[config.mk]
export PLATFORM = asap7
export DESIGN_NAME = morse_tx_scheduler
export DESIGN_NICKNAME = d
export VERILOG_FILES = /design/src/rtl/morse_pkg.sv /design/src/rtl/morse_rr_arbiter.sv /design/src/rtl/morse_tx_scheduler.sv
export SDC_FILE = /design/constraint.sdc
export NUM_CORES = 1
export LEC_CHECK = 0
export BUFFER_PORTS_ARGS = -buffer_cell BUFx2_ASAP7_75t_R
export CAP_MARGIN = 30
export CORE_AREA = 1.5 1.5 7.3 8.9
export CORNER = TC
export DETAILED_ROUTE_END_ITERATION = 10
export DIE_AREA = 0 0 8.8 10.4
export HOLD_SLACK_MARGIN = 6.0
export PLACE_DENSITY = 0.87
export SLEW_MARGIN = 0
export SYNTH_ARGS = -nofsm -noshare
export SYNTH_HDL_FRONTEND = slang
export SYNTH_SLANG_ARGS = --single-unit
[constraint.sdc]
# times in ps, capacitances in fF
create_clock -name clock -period 850 [get_ports clock]
set_input_delay 85 -clock clock [delete_from_list [all_inputs] [get_ports clock]]
set_output_delay 85 -clock clock [all_outputs]
set_load 3 [all_outputs]
[src/rtl/morse_pkg.sv]
`default_nettype none
// ============================================================================
// Module      : morse_pkg
// Description : Shared types and constants for the Morse transmit scheduler:
//               FSM state encoding, letter code type, requester-ID type and
//               the number of requesters.
// Revision    : 1.0 - initial release
// ============================================================================
package morse_pkg;

    localparam int NUM_REQ = 2;

    typedef logic [2:0] letter_t;
    typedef logic       req_id_t;

    typedef enum logic [2:0] {
        ST_IDLE      = 3'd0,
        ST_ISSUE     = 3'd1,
        ST_WAIT_BUSY = 3'd2,
        ST_WAIT_DONE = 3'd3,
        ST_GAP       = 3'd4
    } state_t;

endpackage
`default_nettype wire

[src/rtl/morse_rr_arbiter.sv]
`default_nettype none
// ============================================================================
// Module      : morse_rr_arbiter
// Description : Two-requester arbiter for the Morse transmit scheduler.
//               Build option MORSE_SCHED_RR_EN selects round-robin (a tie goes
//               to the requester not granted last; pointer updated on
//               i_update). Without it, fixed priority with i_req[0] highest
//               and no pointer state.
// Ports       : clock, reset     - clock, synchronous active-high reset
//               i_req            - request vector
//               i_update         - pointer update strobe (one per grant)
//               i_upd_id         - ID granted, recorded on i_update
//               o_winner/o_valid - selected requester / any request present
// Revision    : 1.0 - initial release
// ============================================================================
module morse_rr_arbiter
    import morse_pkg::*;
(
    input  logic               clock,
    input  logic               reset,
    input  logic [NUM_REQ-1:0] i_req,
    input  logic               i_update,
    input  req_id_t            i_upd_id,
    output req_id_t            o_winner,
    output logic               o_valid
);

    assign o_valid = |i_req;

`ifdef MORSE_SCHED_RR_EN
    // Last-granted pointer; resets to 1 so requester 0 wins the first tie.
    req_id_t r_last;

    always_ff @(posedge clock) begin
        if (reset) begin
            r_last <= 1'b1;
        end else if (i_update) begin
            r_last <= i_upd_id;
        end
    end

    always_comb begin
        o_winner = i_req[1];
        if (&i_req) begin
            o_winner = ~r_last;
        end
    end
`else
    // Fixed priority: requester 0 wins whenever it requests.
    assign o_winner = ~i_req[0];

    logic w_unused;
    assign w_unused = &{1'b0, clock, reset, i_update, i_upd_id};
`endif

endmodule
`default_nettype wire

[src/rtl/morse_tx_scheduler.sv]
`default_nettype none
// ============================================================================
// Module      : morse_tx_scheduler
// Description : Arbitrates two letter requesters onto one Morse transmitter.
//               Issues a one-cycle tx_start/grant, follows the transmitter's
//               busy handshake, then enforces an inter-letter gap of
//               GAP_UNITS*UNIT_CYCLES cycles before accepting the next
//               request. Build option MORSE_SCHED_RR_EN enables round-robin
//               arbitration (default: fixed priority, requester 0 first).
// Ports       : clock, reset        - clock, synchronous active-high reset
//               req[1:0]            - level requests, held until granted
//               letter0, letter1    - letter codes of each requester
//               grant[1:0]          - one-hot one-cycle acceptance pulse
//               tx_start, tx_letter - transmitter start pulse / letter code
//               tx_busy             - transmitter busy
//               idle, active_id     - FSM idle flag / current owner
// Revision    : 1.0 - initial release
// ============================================================================
module morse_tx_scheduler
    import morse_pkg::*;
#(
    parameter int UNIT_CYCLES = 25_000_000,
    parameter int GAP_UNITS   = 3
) (
    input  logic               clock,
    input  logic               reset,
    input  logic [NUM_REQ-1:0] req,
    input  logic [2:0]         letter0,
    input  logic [2:0]         letter1,
    output logic [NUM_REQ-1:0] grant,
    output logic               tx_start,
    output logic [2:0]         tx_letter,
    input  logic               tx_busy,
    output logic               idle,
    output logic               active_id
);

    localparam int CNT_W = (UNIT_CYCLES > 1) ? $clog2(UNIT_CYCLES) : 1;
    localparam int GAP_W = (GAP_UNITS > 0) ? $clog2(GAP_UNITS + 1) : 1;
    localparam logic [CNT_W-1:0] c_UNIT_LAST = CNT_W'(UNIT_CYCLES - 1);
    localparam logic [GAP_W-1:0] c_GAP_LAST  = GAP_W'(GAP_UNITS - 1);

    state_t           r_state;
    state_t           w_state_nxt;
    letter_t          r_letter;
    req_id_t          r_active;
    logic [CNT_W-1:0] r_unit_cnt;
    logic [GAP_W-1:0] r_gap_cnt;

    req_id_t          w_winner;
    logic             w_valid;
    logic             w_unit_wrap;
    logic             w_gap_done;

    morse_rr_arbiter u_arb (
        .clock    (clock),
        .reset    (reset),
        .i_req    (req),
        .i_update (r_state == ST_ISSUE),
        .i_upd_id (r_active),
        .o_winner (w_winner),
        .o_valid  (w_valid)
    );

    assign w_unit_wrap = (r_unit_cnt == c_UNIT_LAST);
    assign w_gap_done  = w_unit_wrap && (r_gap_cnt == c_GAP_LAST);

    always_ff @(posedge clock) begin
        if (reset) begin
            r_state <= ST_IDLE;
        end else begin
            r_state <= w_state_nxt;
        end
    end

    always_comb begin
        w_state_nxt = r_state;
        tx_start    = 1'b0;
        grant       = '0;
        idle        = 1'b0;
        case (r_state)
            ST_IDLE: begin
                idle = 1'b1;
                if (w_valid) begin
                    w_state_nxt = ST_ISSUE;
                end
            end
            ST_ISSUE: begin
                tx_start    = 1'b1;
                grant       = NUM_REQ'(1) << r_active;
                w_state_nxt = ST_WAIT_BUSY;
            end
            ST_WAIT_BUSY: begin
                if (tx_busy) begin
                    w_state_nxt = ST_WAIT_DONE;
                end
            end
            ST_WAIT_DONE: begin
                if (!tx_busy) begin
                    w_state_nxt = ST_GAP;
                end
            end
            ST_GAP: begin
                if (w_gap_done) begin
                    w_state_nxt = ST_IDLE;
                end
            end
            default: begin
                w_state_nxt = ST_IDLE;
            end
        endcase
    end

    // Winner's letter and ID are captured only at acceptance, so they stay
    // frozen for the whole transaction regardless of input activity.
    always_ff @(posedge clock) begin
        if (reset) begin
            r_letter <= '0;
            r_active <= 1'b0;
        end else if ((r_state == ST_IDLE) && w_valid) begin
            r_letter <= w_winner ? letter1 : letter0;
            r_active <= w_winner;
        end
    end

    // Counters idle at zero outside GAP, so they are already clear on entry.
    always_ff @(posedge clock) begin
        if (reset || (r_state != ST_GAP)) begin
            r_unit_cnt <= '0;
            r_gap_cnt  <= '0;
        end else if (w_unit_wrap) begin
            r_unit_cnt <= '0;
            r_gap_cnt  <= r_gap_cnt + 1'b1;
        end else begin
            r_unit_cnt <= r_unit_cnt + 1'b1;
        end
    end

    assign tx_letter = r_letter;
    assign active_id = r_active;

endmodule
`default_nettype wire

* Yosys cells after proc, flatten, opt, wreduce, memory -nomap -nowiden *
Cells that the tools add are included.

cells by class
  shift operators = 1
  add/sub/neg operators = 2
  reduce and logical (&&, ||, !) cells = 7
  equal/unequal tests = 11
  bitwise logic cells = 1
  muxes and demuxes = 9

operator list
  cell                     number
  $add A25 B1 Y25 const B  1
  $eq A25 B25 Y1 const B   1
  $mux W3                  5
  $pmux W3 S5              1
  $ne A2 B2 Y1 const B     4
  $eq A3 B2 Y1 const B     2
  $reduce_and A4 Y1        1
  $reduce_or A2 Y1         2
  $eq A3 B1 Y1 const B     1
  $eq A3 B3 Y1 const B     1
  $logic_not A3 Y1         1
  $ne A3 B3 Y1 const B     1
  $add A2 B1 Y2 const B    1
  $eq A2 B2 Y1 const B     1
  $logic_and A1 B1 Y1      2
  $mux W1                  2
  $mux W2                  1
  $shl A1 B1 Y2 const A    1
  $logic_or A1 B1 Y1       1
  $not A1 Y1               1

word-level totals
  bits of input ports = 11
  output and inout port bits = 8
  flip-flop bits (word level) = 34
  word-level logic and storage cells = 36

* Longest topological paths before layout *
Gate-level depths: netlist (run 1).

  depth in word-level cells = 4
  depth in mapped cells = 7
  mapped depth without buffers = 5

* By module *
Synthesis (run 1) repeated with hierarchy kept, for this count alone.

second synthesis, totals
  cells, all modules = 183
  area total of the unflattened synthesis = 24.130 µm²

modules (own cells, without submodules)
  module              sequential area each (µm²)  times used  cells each  area an instance (µm²)
  morse_tx_scheduler  9.914                       1           181         23.911
  morse_rr_arbiter    0.000                       1           2           0.219

* Least setup slack after synthesis (run 1) *
No wires, ideal clock.

  path type = register -> register
  start = register r_unit_cnt[11]
  end = register r_unit_cnt[19]
  period minus slack after synthesis = 298.8 ps
  arrival time = 284.3 ps
  library setup time = 14.5 ps
  buffers on the path = 0
  required time = 835.5 ps
  setup slack = 551.2 ps
  cell stages (with the launch flop) = 6
  path through = DFFHQNx1 OR5x1 OR5x1 OR4x2 XOR2x2 AND2x4

between the ends
  word-level cells in the longest chain between the ends = 2
  elaborated cells between the ends (all ways) = 3
  classes of those cells = add/sub (1); eq/ne (1); reduce/logical (1)

RTL lines
  item                                                     line                       text
  start: declaration                                       morse_tx_scheduler.sv:47   logic [CNT_W-1:0] r_unit_cnt;
  start signal: assignment                                 morse_tx_scheduler.sv:135  r_unit_cnt <= r_unit_cnt + 1'b1;
  branches (longest 2 deep; another with $add A25 B1 Y25)  -

Several ways; the timed one is not identified.
A chain may end at the register's enable or synchronous reset.

* Final worst setup path (run 1) *
  start = register r_unit_cnt[0]
  end = register r_unit_cnt[17]

Same word-level chain as after synthesis.

==> results of run 1 <==
[flip-flops by register name (all words and copies together), names as in the netlist]
register    cells
tx_letter       3
r_state         3
active_id       1
r_unit_cnt     25
r_gap_cnt       2
[power by group through the flow]
stage,logic [mW],registers (mW),clock network (mW)
2_1_floorplan,0.00760,0.0521,0
3_3_place_gp,0.0101,0.0522,0
3_5_place_dp,0.0103,0.0522,0
4_1_cts,0.0104,0.0501,0.0227
5_1_grt,0.0108,0.0502,0.0243
6_report,0.0103,0.0502,0.0225
[placed cells by master (no fill, tap or decap)]
master	netlist	routed
OA21x2	1	1
BUFx4f	0	1
OR4x2	1	1
NOR2x1	6	6
AND3x1	15	15
AO221x1	1	1
OR2x2	6	6
XNOR2x2	4	4
AND2x2	9	9
NAND2x1	13	13
OA211x2	4	4
AND4x1	4	4
XOR2x2	6	6
AND3x2	3	3
AO21x1	1	1
OR3x1	7	7
AOI211x1	3	3
INVx1	17	17
XNOR2x1	1	1
NOR3x1	3	3
OR5x1	4	4
BUFx2	4	23
NOR3x2	1	1
OR4x1	5	5
OR3x2	2	2
DFFHQNx1	34	34
AND5x1	2	2
OAI21x1	8	8
AND2x4	2	2
[layout make-up]
| type | instances | area share (%) |
|---|---|---|
| Timing Repair Buffer | 18 | 5.01 |
| Clock buffer | 6 | 1.84 |
| Sequential cell | 34 | 37.8 |
| Tap cell | 52 | 5.78 |
| Inverter | 17 | 2.84 |
| Multi-Input combinational cell | 112 | 46.7 |
[worst max-delay path, cell delays in order, from the launching register on]
cell,delay (ps)
DFFHQNx1,71
OR5x1,69
NOR2x1,20
AND4x1,46
NOR2x1,69
AND2x2,50
[metrics by stage]
| step | setup slack, ps | util [%] | hold slack (ps) | instance area, um^2 | instances |
|---|---|---|---|---|---|
| floorplan | 551 | - | 56.4 | 23.7 | 171 |
| global placement | 530 | 63.4 | 58.8 | 25.7 | 233 |
| detailed placement | 524 | 63.4 | 57.8 | 25.7 | 233 |
| CTS | 519 | 64.6 | 49.7 | 26.2 | 239 |
| global route | 504 | 64.6 | 47.9 | 26.2 | 239 |
| finish | 517 | 64.6 | 50.8 | 26.2 | 239 |
[metal layers]
| metal | vias to the layer above | global-route usage [%] | wire [um] |
|---|---|---|---|
| M1 | 612 | - | - |
| M2 | 811 | 10.4 | 148 |
| M3 | 62 | 10.7 | 190 |
| M4 | 8 | 2.14 | 23 |
| M5 | 0 | 1.76 | 6 |
| M6 | 0 | 0 | 0 |
| M7 | - | 0 | 0 |
[worst paths after layout]
path,from,end,slack (ps),depth (start not counted)
max,r_unit_cnt[0],r_unit_cnt[17],517,5
min,reset,tx_letter[0],51,2
max reg2reg,r_unit_cnt[0],r_unit_cnt[17],517,5
min reg2reg,tx_letter[0],tx_letter[0],58,1
[logic make-up (layout without fill, tap and decap cells)]
| group | after synthesis | in the layout | synth area share, % |
|---|---|---|---|
| flops | 34 | 34 | 41.8 |
| buf+inv | 25 | 41 | 6.58 |
| xor+xnor | 11 | 11 | 7.50 |
| compound gates | 18 | 18 | 9.53 |
| simple gates | 83 | 83 | 34.6 |
==> summary.md, run 1 <==
| Metric | Value |
|---|---|
| Rows | 26 |
| Final WL | 368 um |
| DIE AREA | 91.5 um^2 |
| Status | finished clean |
| Post-layout min period | 333 ps |
| H-tree level count | 2 |
| Gr usage total | 5.16% |
| Worst slew pin tran | 161 ps |
| Area share of the largest cell type after synthesis | 41.8% |
| Commonest cells in the netlist | DFFHQNx1, INVx1, AND3x1, NAND2x1, AND2x2 |
| CTS tree | built |
| # fillers | 197 |
| Fraction of layout cells with a size suffix above 1 | 33.7% |
| Via Count | 1,493 |
| Initial Util | 58.5% |
| First-pass GRT wire length | 618 um |
| Worst-skew pair later-pin latency | 51 ps |
| Clock Power Share | 27.2% |
| Syn Area/Cell | 0.139 um^2 |
| Hold buffer count at CTS | 0 |
| Rel. slew slack | 49.6% |
| Area occupied by multi-input gates | 12.2 um^2 |
| Die W | 8.80 um |
| I/O Buffers | 18 |
| Comb pwr share | 12.4% |
| Via/cell ratio | 6.25 |
| Primary FF master, synth | DFFHQNx1 |
| Pwr Total | 0.0830 mW |
| Clk root buf | BUFx2 |
| Synth-to-layout area growth | 10.5% |
| Post-Syn Area | 23.7 um^2 |
| Placer Congestion | 0.488 |
| CP Launch Type | register |
| Post-synthesis sequential area ratio | 41.8% |
| CP Capture Type | register |
| PD cells | 3160 nW/um^2 |
| Net Sw Frac | 25.5% |
| Sum of negative setup slack | 0 ps |
| Syn nets | 182 |
| Largest cells by area after synthesis | DFFHQNx1, AND3x1, NAND2x1 |
| Mapped Cells | 171 |
| Leading cell type by number of instances after synthesis | DFFHQNx1 |
| IO Pins | 19 |
| Clock buffer depth | 2 |
| YS warnings | 1 |
| RSZ-0062 raised after global routing | false |
| Psw | 0.0212 mW |
| Antenna Cells | 0 |
| Worst-path maximum fanout | 23 |
| # DRC | 0 |
| Setup Skew | 4.34 ps |
| Post-CTS Setup Bufs | 0 |
| Final ANT Viol Nets | 0 |
| Post_cts resized | 0 |
| GRT overflow | 0 |
| Distinct cells, synth | 30 |
| DR WL/cell | 1.54 um |
| Hold Fails Final Rpt | 0 |
| Tcrit/Tclk final | 39.2% |
| Async SR Flop Fraction | 0% |
| Post-synth top area cell | DFFHQNx1 |
| Hold crit path type | in2reg |
| Num Clock Sinks | 34 |
| CTS Buf Count | 5 |
| Core area | 40.6 um^2 |
| Seq pwr share | 60.5% |
| Final setup vio count | 0 |
| Drt pass-1 iters | 3 |
| Internal power | 0.0618 mW |
| Vias in the first global route | 1,453 |
| F_max | 3000 MHz |
| Chip Height | 10.4 um |
| Max-capacitance violation count | 0 |
| Crit Path Class | reg2reg |
| Detailed Place HPWL | 280 um |
| Initial DRC Count | 57 |
| Peak VDD IR | 0.00152 V |
| Synth Register Bits | 34 |
| Clock Pin Slew Worst Setup and Hold Paths | 29 ps |
| Final #Nets | 199 |
| Crit path DAT | 382 ps |
| Slew Limit Fails | 0 |
| Largest net degree at the start of global routing | 24 |
| Leakage | 21.9 nW |
| CP required | 899 ps |
| Storage cell area | 9.91 um^2 |
Note: power is estimated with default switching activity, not from simulation.
==> inputs of run 2 (changes only) <==
--- a/config.mk
+++ b/config.mk
@@ -5,14 +5,15 @@
 export SDC_FILE = /design/constraint.sdc
 export NUM_CORES = 1
 export LEC_CHECK = 0
+export ABC_AREA = 1
 export BUFFER_PORTS_ARGS = -buffer_cell BUFx2_ASAP7_75t_R
 export CAP_MARGIN = 30
-export CORE_AREA = 1.5 1.5 7.3 8.9
+export CORE_AREA = 1.5 1.5 7.7 9.4
 export CORNER = TC
 export DETAILED_ROUTE_END_ITERATION = 10
-export DIE_AREA = 0 0 8.8 10.4
+export DIE_AREA = 0 0 9.2 10.9
 export HOLD_SLACK_MARGIN = 6.0
-export PLACE_DENSITY = 0.87
+export PLACE_DENSITY = 0.86
 export SLEW_MARGIN = 0
 export SYNTH_ARGS = -nofsm -noshare
 export SYNTH_HDL_FRONTEND = slang
==> constraint.sdc (replaced) <==
# times in ps, capacitances in fF
create_clock -name clock -period 330 [get_ports clock]
set_input_delay 33 -clock clock [delete_from_list [all_inputs] [get_ports clock]]
set_output_delay 33 -clock clock [all_outputs]
set_load 3 [all_outputs]
==> summary.md, run 2 <==
| Metric | Value |
|---|---|
| Largest family of logic cells by synthesized area | simple AND/OR/NAND/NOR gates |
| Slew Limit Fails | 0 |
| GRT overflow | 0 |
| CTS tree | built |
| Gr usage total | 5.27% |
| CP Capture Type | register |
| Worst r2r src | r_unit_cnt[0] |
| Vias in the first global route | 1,701 |
| Area share of the largest cell type after synthesis | 36.5% |
| Worst-skew pair later-pin latency | 51 ps |
| Min-delay src | reset |
| Xor and xnor fraction of the mapped netlist area | 1.77% |
| Worst R2R End | r_unit_cnt[24] |
| Placer Congestion | 0.530 |
| Syn Area/Cell | 0.124 um^2 |
| Post-layout min period | 286 ps |
| Internal power | 0.221 mW |
| Largest net degree at the start of global routing | 15 |
| Antenna Cells | 0 |
| Post-synth top area cell | DFFHQNx1 |
| Die W | 9.20 um |
| # DRC | 0 |
| CP Launch Type | register |
| Synth-to-layout area growth | 12.4% |
| DIE AREA | 100 um^2 |
| Max FFs per register | 25 |
| Synth Register Bits | 34 |
| Rows | 28 |
| Pre-CTS WS | 42.7 ps |
| Final WL | 396 um |
| Clock Power Share | 17.1% |
| Syn nets | 230 |
| RSZ-0062 raised after global routing | false |
| Peak VDD IR | 0.00210 V |
| Drt pass-1 iters | 4 |
| Tcrit/Tclk final | 86.6% |
| CTS Buf Count | 5 |
| Post-CTS Setup Bufs | 0 |
| Status | finished clean |
| Core area | 46.5 um^2 |
| Sum of negative setup slack | 0 ps |
| Hold Fails Final Rpt | 0 |
| CP Capture Point | r_unit_cnt[24] |
| Async SR Flop Fraction | 0% |
| F_max | 3500 MHz |
| Post-synthesis compound-gate area fraction | 14.9% |
| Max-capacitance violation count | 0 |
| CP required | 367 ps |
| Most common cell after layout, fill and taps aside | DFFHQNx1 |
| Seq pwr share | 45.2% |
| Final #Nets | 255 |
| Detailed Place HPWL | 325 um |
| Area share of and/or/nand/nor cells after synthesis | 40.5% |
| Fraction of layout cells with a size suffix above 1 | 32.9% |
| Clock buffer depth | 2 |
| YS warnings | 1 |
| Initial DRC Count | 24 |
| Hold crit path type | in2reg |
| Final worst setup slack | 44.1 ps |
| Adder-cell share of the synthesized area | 0% |
| Critical Path Source | r_unit_cnt[0] |
| Top reg by flops | r_unit_cnt |
| Worst slew pin tran | 61.0 ps |
| Most frequent cells in the layout | DFFHQNx1, INVx1, NAND2x1, BUFx2 |
| Rel. slew slack | 80.9% |
| Post-Syn Area | 27.1 um^2 |
| PD cells | 11,100 nW/um^2 |
| Clock Pin Slew Worst Setup and Hold Paths | 29 ps |
| I/O Buffers | 18 |
| Distinct cells, synth | 25 |
| Num Clock Sinks | 34 |
| Reg2reg setup slack | 44 ps |
| Mapped Cells | 219 |
| DR WL/cell | 1.32 um |
| Crit path DAT | 323 ps |
| Setup Skew | 4.67 ps |
| Leakage | 25.2 nW |
| Primary FF master, synth | DFFHQNx1 |
| R2R depth | 7 |
| Final setup vio count | 0 |
| Worst-path maximum fanout | 14 |
| Crit Path Class | reg2reg |
| Chip Height | 10.9 um |
| Post_cts resized | 0 |
| Largest cells by area after synthesis | DFFHQNx1, NAND2x1, AND2x2 |
| Net Sw Frac | 34.6% |
| First-pass GRT wire length | 707 um |
| Via Count | 1,692 |
| Leading cell type by number of instances after synthesis | DFFHQNx1 |
| Commonest cells in the netlist | DFFHQNx1, INVx1, NAND2x1, AND2x2, AND3x1 |
| Initial Util | 58.3% |
| Clk root buf | BUFx2 |
| Post-synthesis sequential area ratio | 36.5% |
| IO Pins | 19 |
| Comb pwr share | 37.7% |
| Final ANT Viol Nets | 0 |
| Via/cell ratio | 5.66 |
| Psw | 0.117 mW |
| H-tree level count | 2 |
run 2: cell count changes after synthesis, moves of 6 or more:
cell     previous run  this run
NOR2x2              0         6
NOR2x1              6        18
AOI21x1             0        12
INVx1              17        29
XOR2x2              6         0
AND2x2              9        19
AO21x1              1        11
OA21x2              1        12
NAND2x1            13        25
run 2: power by group through the flow:
stage / Clock (mW) / Sequential [mW] / Combinational [mW]
floorplan: 0 / 0.157 / 0.104
global placement: 0 / 0.158 / 0.125
detailed placement: 0 / 0.158 / 0.126
CTS: 0.0595 / 0.153 / 0.128
global route: 0.0631 / 0.154 / 0.134
finish: 0.0578 / 0.153 / 0.127
run 2: area by class of cell:
type / count / area, um^2
Clock buffer: 6 / 0.481
Inverter: 31 / 1.39
Timing Repair Buffer: 21 / 1.55
Sequential cell: 34 / 9.91
Multi-Input combinational cell: 151 / 15.5
Tap cell: 56 / 1.63
Fill cell: 227 / 16.0
run 2: per-stage QoR:
step	util [%]	cells	hold WS, ps	power (mW)	area (um^2)
after floorplan	-	219	27.7	0.261	27.1
after global placement	64.2	291	51.3	0.284	29.9
after detailed placement	64.2	291	51.2	0.284	29.9
after CTS	65.5	299	6.44	0.341	30.5
after global routing	65.5	299	6.03	0.351	30.5
final	65.5	299	10.7	0.338	30.5
run 2: worst max-delay path: stages, from the launching register on:
cell and delay [ps]:
DFFHQNx1 72, NOR2x2 29, NAND3x2 31, NOR2x2 25, AOI21x1 36, BUFx3 44, OAI21x1 19, AOI21x1 14
run 2: routing by layer:
| layer | track usage, % | wire, um | vias to the layer above |
|---|---|---|---|
| M7 | 0 | 0 | - |
| M6 | 0 | 0 | 0 |
| M5 | 2.25 | 12 | 0 |
| M4 | 2.60 | 38 | 9 |
| M3 | 10.9 | 206 | 66 |
| M2 | 9.90 | 139 | 875 |
| M1 | - | - | 742 |
run 2: worst min path at each step:
stage                            end  cells past startpoint
after floorplan           r_state[0]                      1
after global placement    r_state[0]                      2
after detailed placement  r_state[0]                      2
after CTS                 r_state[1]                      3
after global routing      r_state[1]                      3
final                     r_state[1]                      3
run 2: cells by family (layout without fill, tap and decap cells):
kind of cell           after synthesis  count (layout)
flip-flops                          34              34
AND/OR/NAND/NOR                    109             109
buffers and inverters               34              58
XOR/XNOR                             3               3
AO/OA/AOI/OAI                       39              39
run 2: what timing repair did:
| action | 4_1_cts | 5_1_grt |
|---|---|---|
| endpoints found under the hold margin | 2 | 0 |
| hold buffers | 2 | 0 |
| endpoints found under the setup margin | 0 | 0 |
==> inputs of run 3 (changes only) <==
--- a/config.mk
+++ b/config.mk
@@ -14,6 +14,7 @@
 export DIE_AREA = 0 0 9.2 10.9
 export HOLD_SLACK_MARGIN = 6.0
 export PLACE_DENSITY = 0.86
+export REMOVE_ABC_BUFFERS = 1
 export SLEW_MARGIN = 0
 export SYNTH_ARGS = -nofsm -noshare
 export SYNTH_HDL_FRONTEND = slang
==> summary.md, run 3 (same netlist as run 2, synthesis figures left out) <==
| Metric | Value |
|---|---|
| Hold Fails Final Rpt | 0 |
| Core area | 46.5 um^2 |
| Final #Nets | 257 |
| CTS tree | built |
| Drt pass-1 iters | 2 |
| M3 GRT Util | 11.2% |
| Detailed Place HPWL | 331 um |
| Num Clock Sinks | 34 |
| Clock Pin Slew Worst Setup and Hold Paths | 32 ps |
| Hold crit path type | in2reg |
| Fraction of layout cells with a size suffix above 1 | 34.0% |
| Rows | 28 |
| Psw | 0.120 mW |
| CP required | 368 ps |
| Gr usage total | 5.32% |
| Most common cell after layout, fill and taps aside | DFFHQNx1 |
| Hold slack | 18.7 ps |
| Final WL | 405 um |
| Post_cts resized | 0 |
| Initial DRC Count | 43 |
| DR WL/cell | 1.34 um |
| IO Pins | 19 |
| RSZ-0062 raised after global routing | false |
| Peak VDD IR | 0.00249 V |
| Final ANT Viol Nets | 0 |
| GR Util M2 | 10.6% |
| CTS Buf Count | 5 |
| Status | finished clean |
| Seq pwr share | 42.7% |
| Vias in the first global route | 1,765 |
| Max FFs per register | 25 |
| Internal power | 0.237 mW |
| First-pass GRT wire length | 714 um |
| Slew Limit Fails | 0 |
| Final worst setup slack | 50.8 ps |
| Via Count | 1,711 |
| Crit path DAT | 317 ps |
| Clk root buf | BUFx2 |
| Via/cell ratio | 5.65 |
| Max-capacitance violation count | 0 |
| Chip Height | 10.9 um |
| Sum of negative setup slack | 0 ps |
| Tcrit/Tclk final | 84.6% |
| Synth-to-layout area growth | 14.0% |
| GRT overflow | 0 |
| M4 usage | 1.76% |
| Post-layout min period | 279 ps |
| Worst-path maximum fanout | 11 |
| Busiest grt layer | M3 |
| Crit Path Class | reg2reg |
| Die W | 9.20 um |
| Leakage | 25.8 nW |
| Hold buffer count at CTS | 3 |
| F_max | 3580 MHz |
| Setup Skew | 5.37 ps |
| DIE AREA | 100 um^2 |
| Most frequent cells in the layout | DFFHQNx1, INVx1, BUFx2 |
| Pwr Total | 0.357 mW |
| Comb pwr share | 36.0% |
| Worst slew pin tran | 57.9 ps |
| Net Sw Frac | 33.6% |
| CP Launch Type | register |
| Largest net degree at the start of global routing | 12 |
| PD cells | 11,600 nW/um^2 |
| Pre-CTS WS | 53.7 ps |
| Clock buffer depth | 2 |
| Rel. slew slack | 81.9% |
| Top reg by flops | r_unit_cnt |
| Placer Congestion | 0.516 |
| Final core occ | 66.5% |
| Initial Util | 58.3% |
| Final setup vio count | 0 |
| Antenna Cells | 0 |
| I/O Buffers | 18 |
| Clock Power Share | 21.2% |
| # DRC | 0 |
| H-tree level count | 2 |
| Worst-skew pair later-pin latency | 51 ps |
| CP Capture Type | register |
| Post-CTS Setup Bufs | 0 |
## run 3: metal layers
layer	wire [um]	part of all wire, %
M7	0	0
M6	0	0
M5	16	4.0
M4	22	5.4
M3	212	52
M2	154	38
## run 3: path summary, 6_finish.rpt
kind,slack [ps],cells after the start,end,from
hold reg to reg,58,1,r_unit_cnt[21],r_unit_cnt[21]
hold / removal,19,3,tx_letter[2],letter1[2]
setup / recovery,51,7,r_unit_cnt[10],r_unit_cnt[0]
setup reg to reg,51,7,r_unit_cnt[10],r_unit_cnt[0]
## run 3: worst max-delay path: stages (launching register included)
cell and delay [ps]:
DFFHQNx1 74, NOR2x2 29, NAND3x2 31, NOR2x2 24
AOI21x1 23, BUFx3 36, OA21x2 27, OA21x2 21
## run 3: cell type report
| type | instances | area (um^2) |
|---|---|---|
| Inverter | 31 | 1.39 |
| Fill cell | 260 | 15.6 |
| Clock buffer | 8 | 0.758 |
| Sequential cell | 34 | 9.91 |
| Timing Repair Buffer | 23 | 1.71 |
| Tap cell | 56 | 1.63 |
| Multi-Input combinational cell | 151 | 15.5 |
## run 3: per-stage QoR
stage | instances | area, um^2
2_1_floorplan | 216 | 26.8
3_3_place_gp | 292 | 30.0
3_5_place_dp | 292 | 30.0
4_1_cts | 303 | 30.9
5_1_grt | 303 | 30.9
6_report | 303 | 30.9
## run 3: power groups by stage
stage                     combinational [mW]  sequential [mW]  clock (mW)
after floorplan                       0.0993            0.157           0
after global placement                 0.126            0.158           0
after detailed placement               0.127            0.158           0
after CTS                              0.130            0.153      0.0769
after global routing                   0.135            0.153      0.0806
final                                  0.129            0.153      0.0759
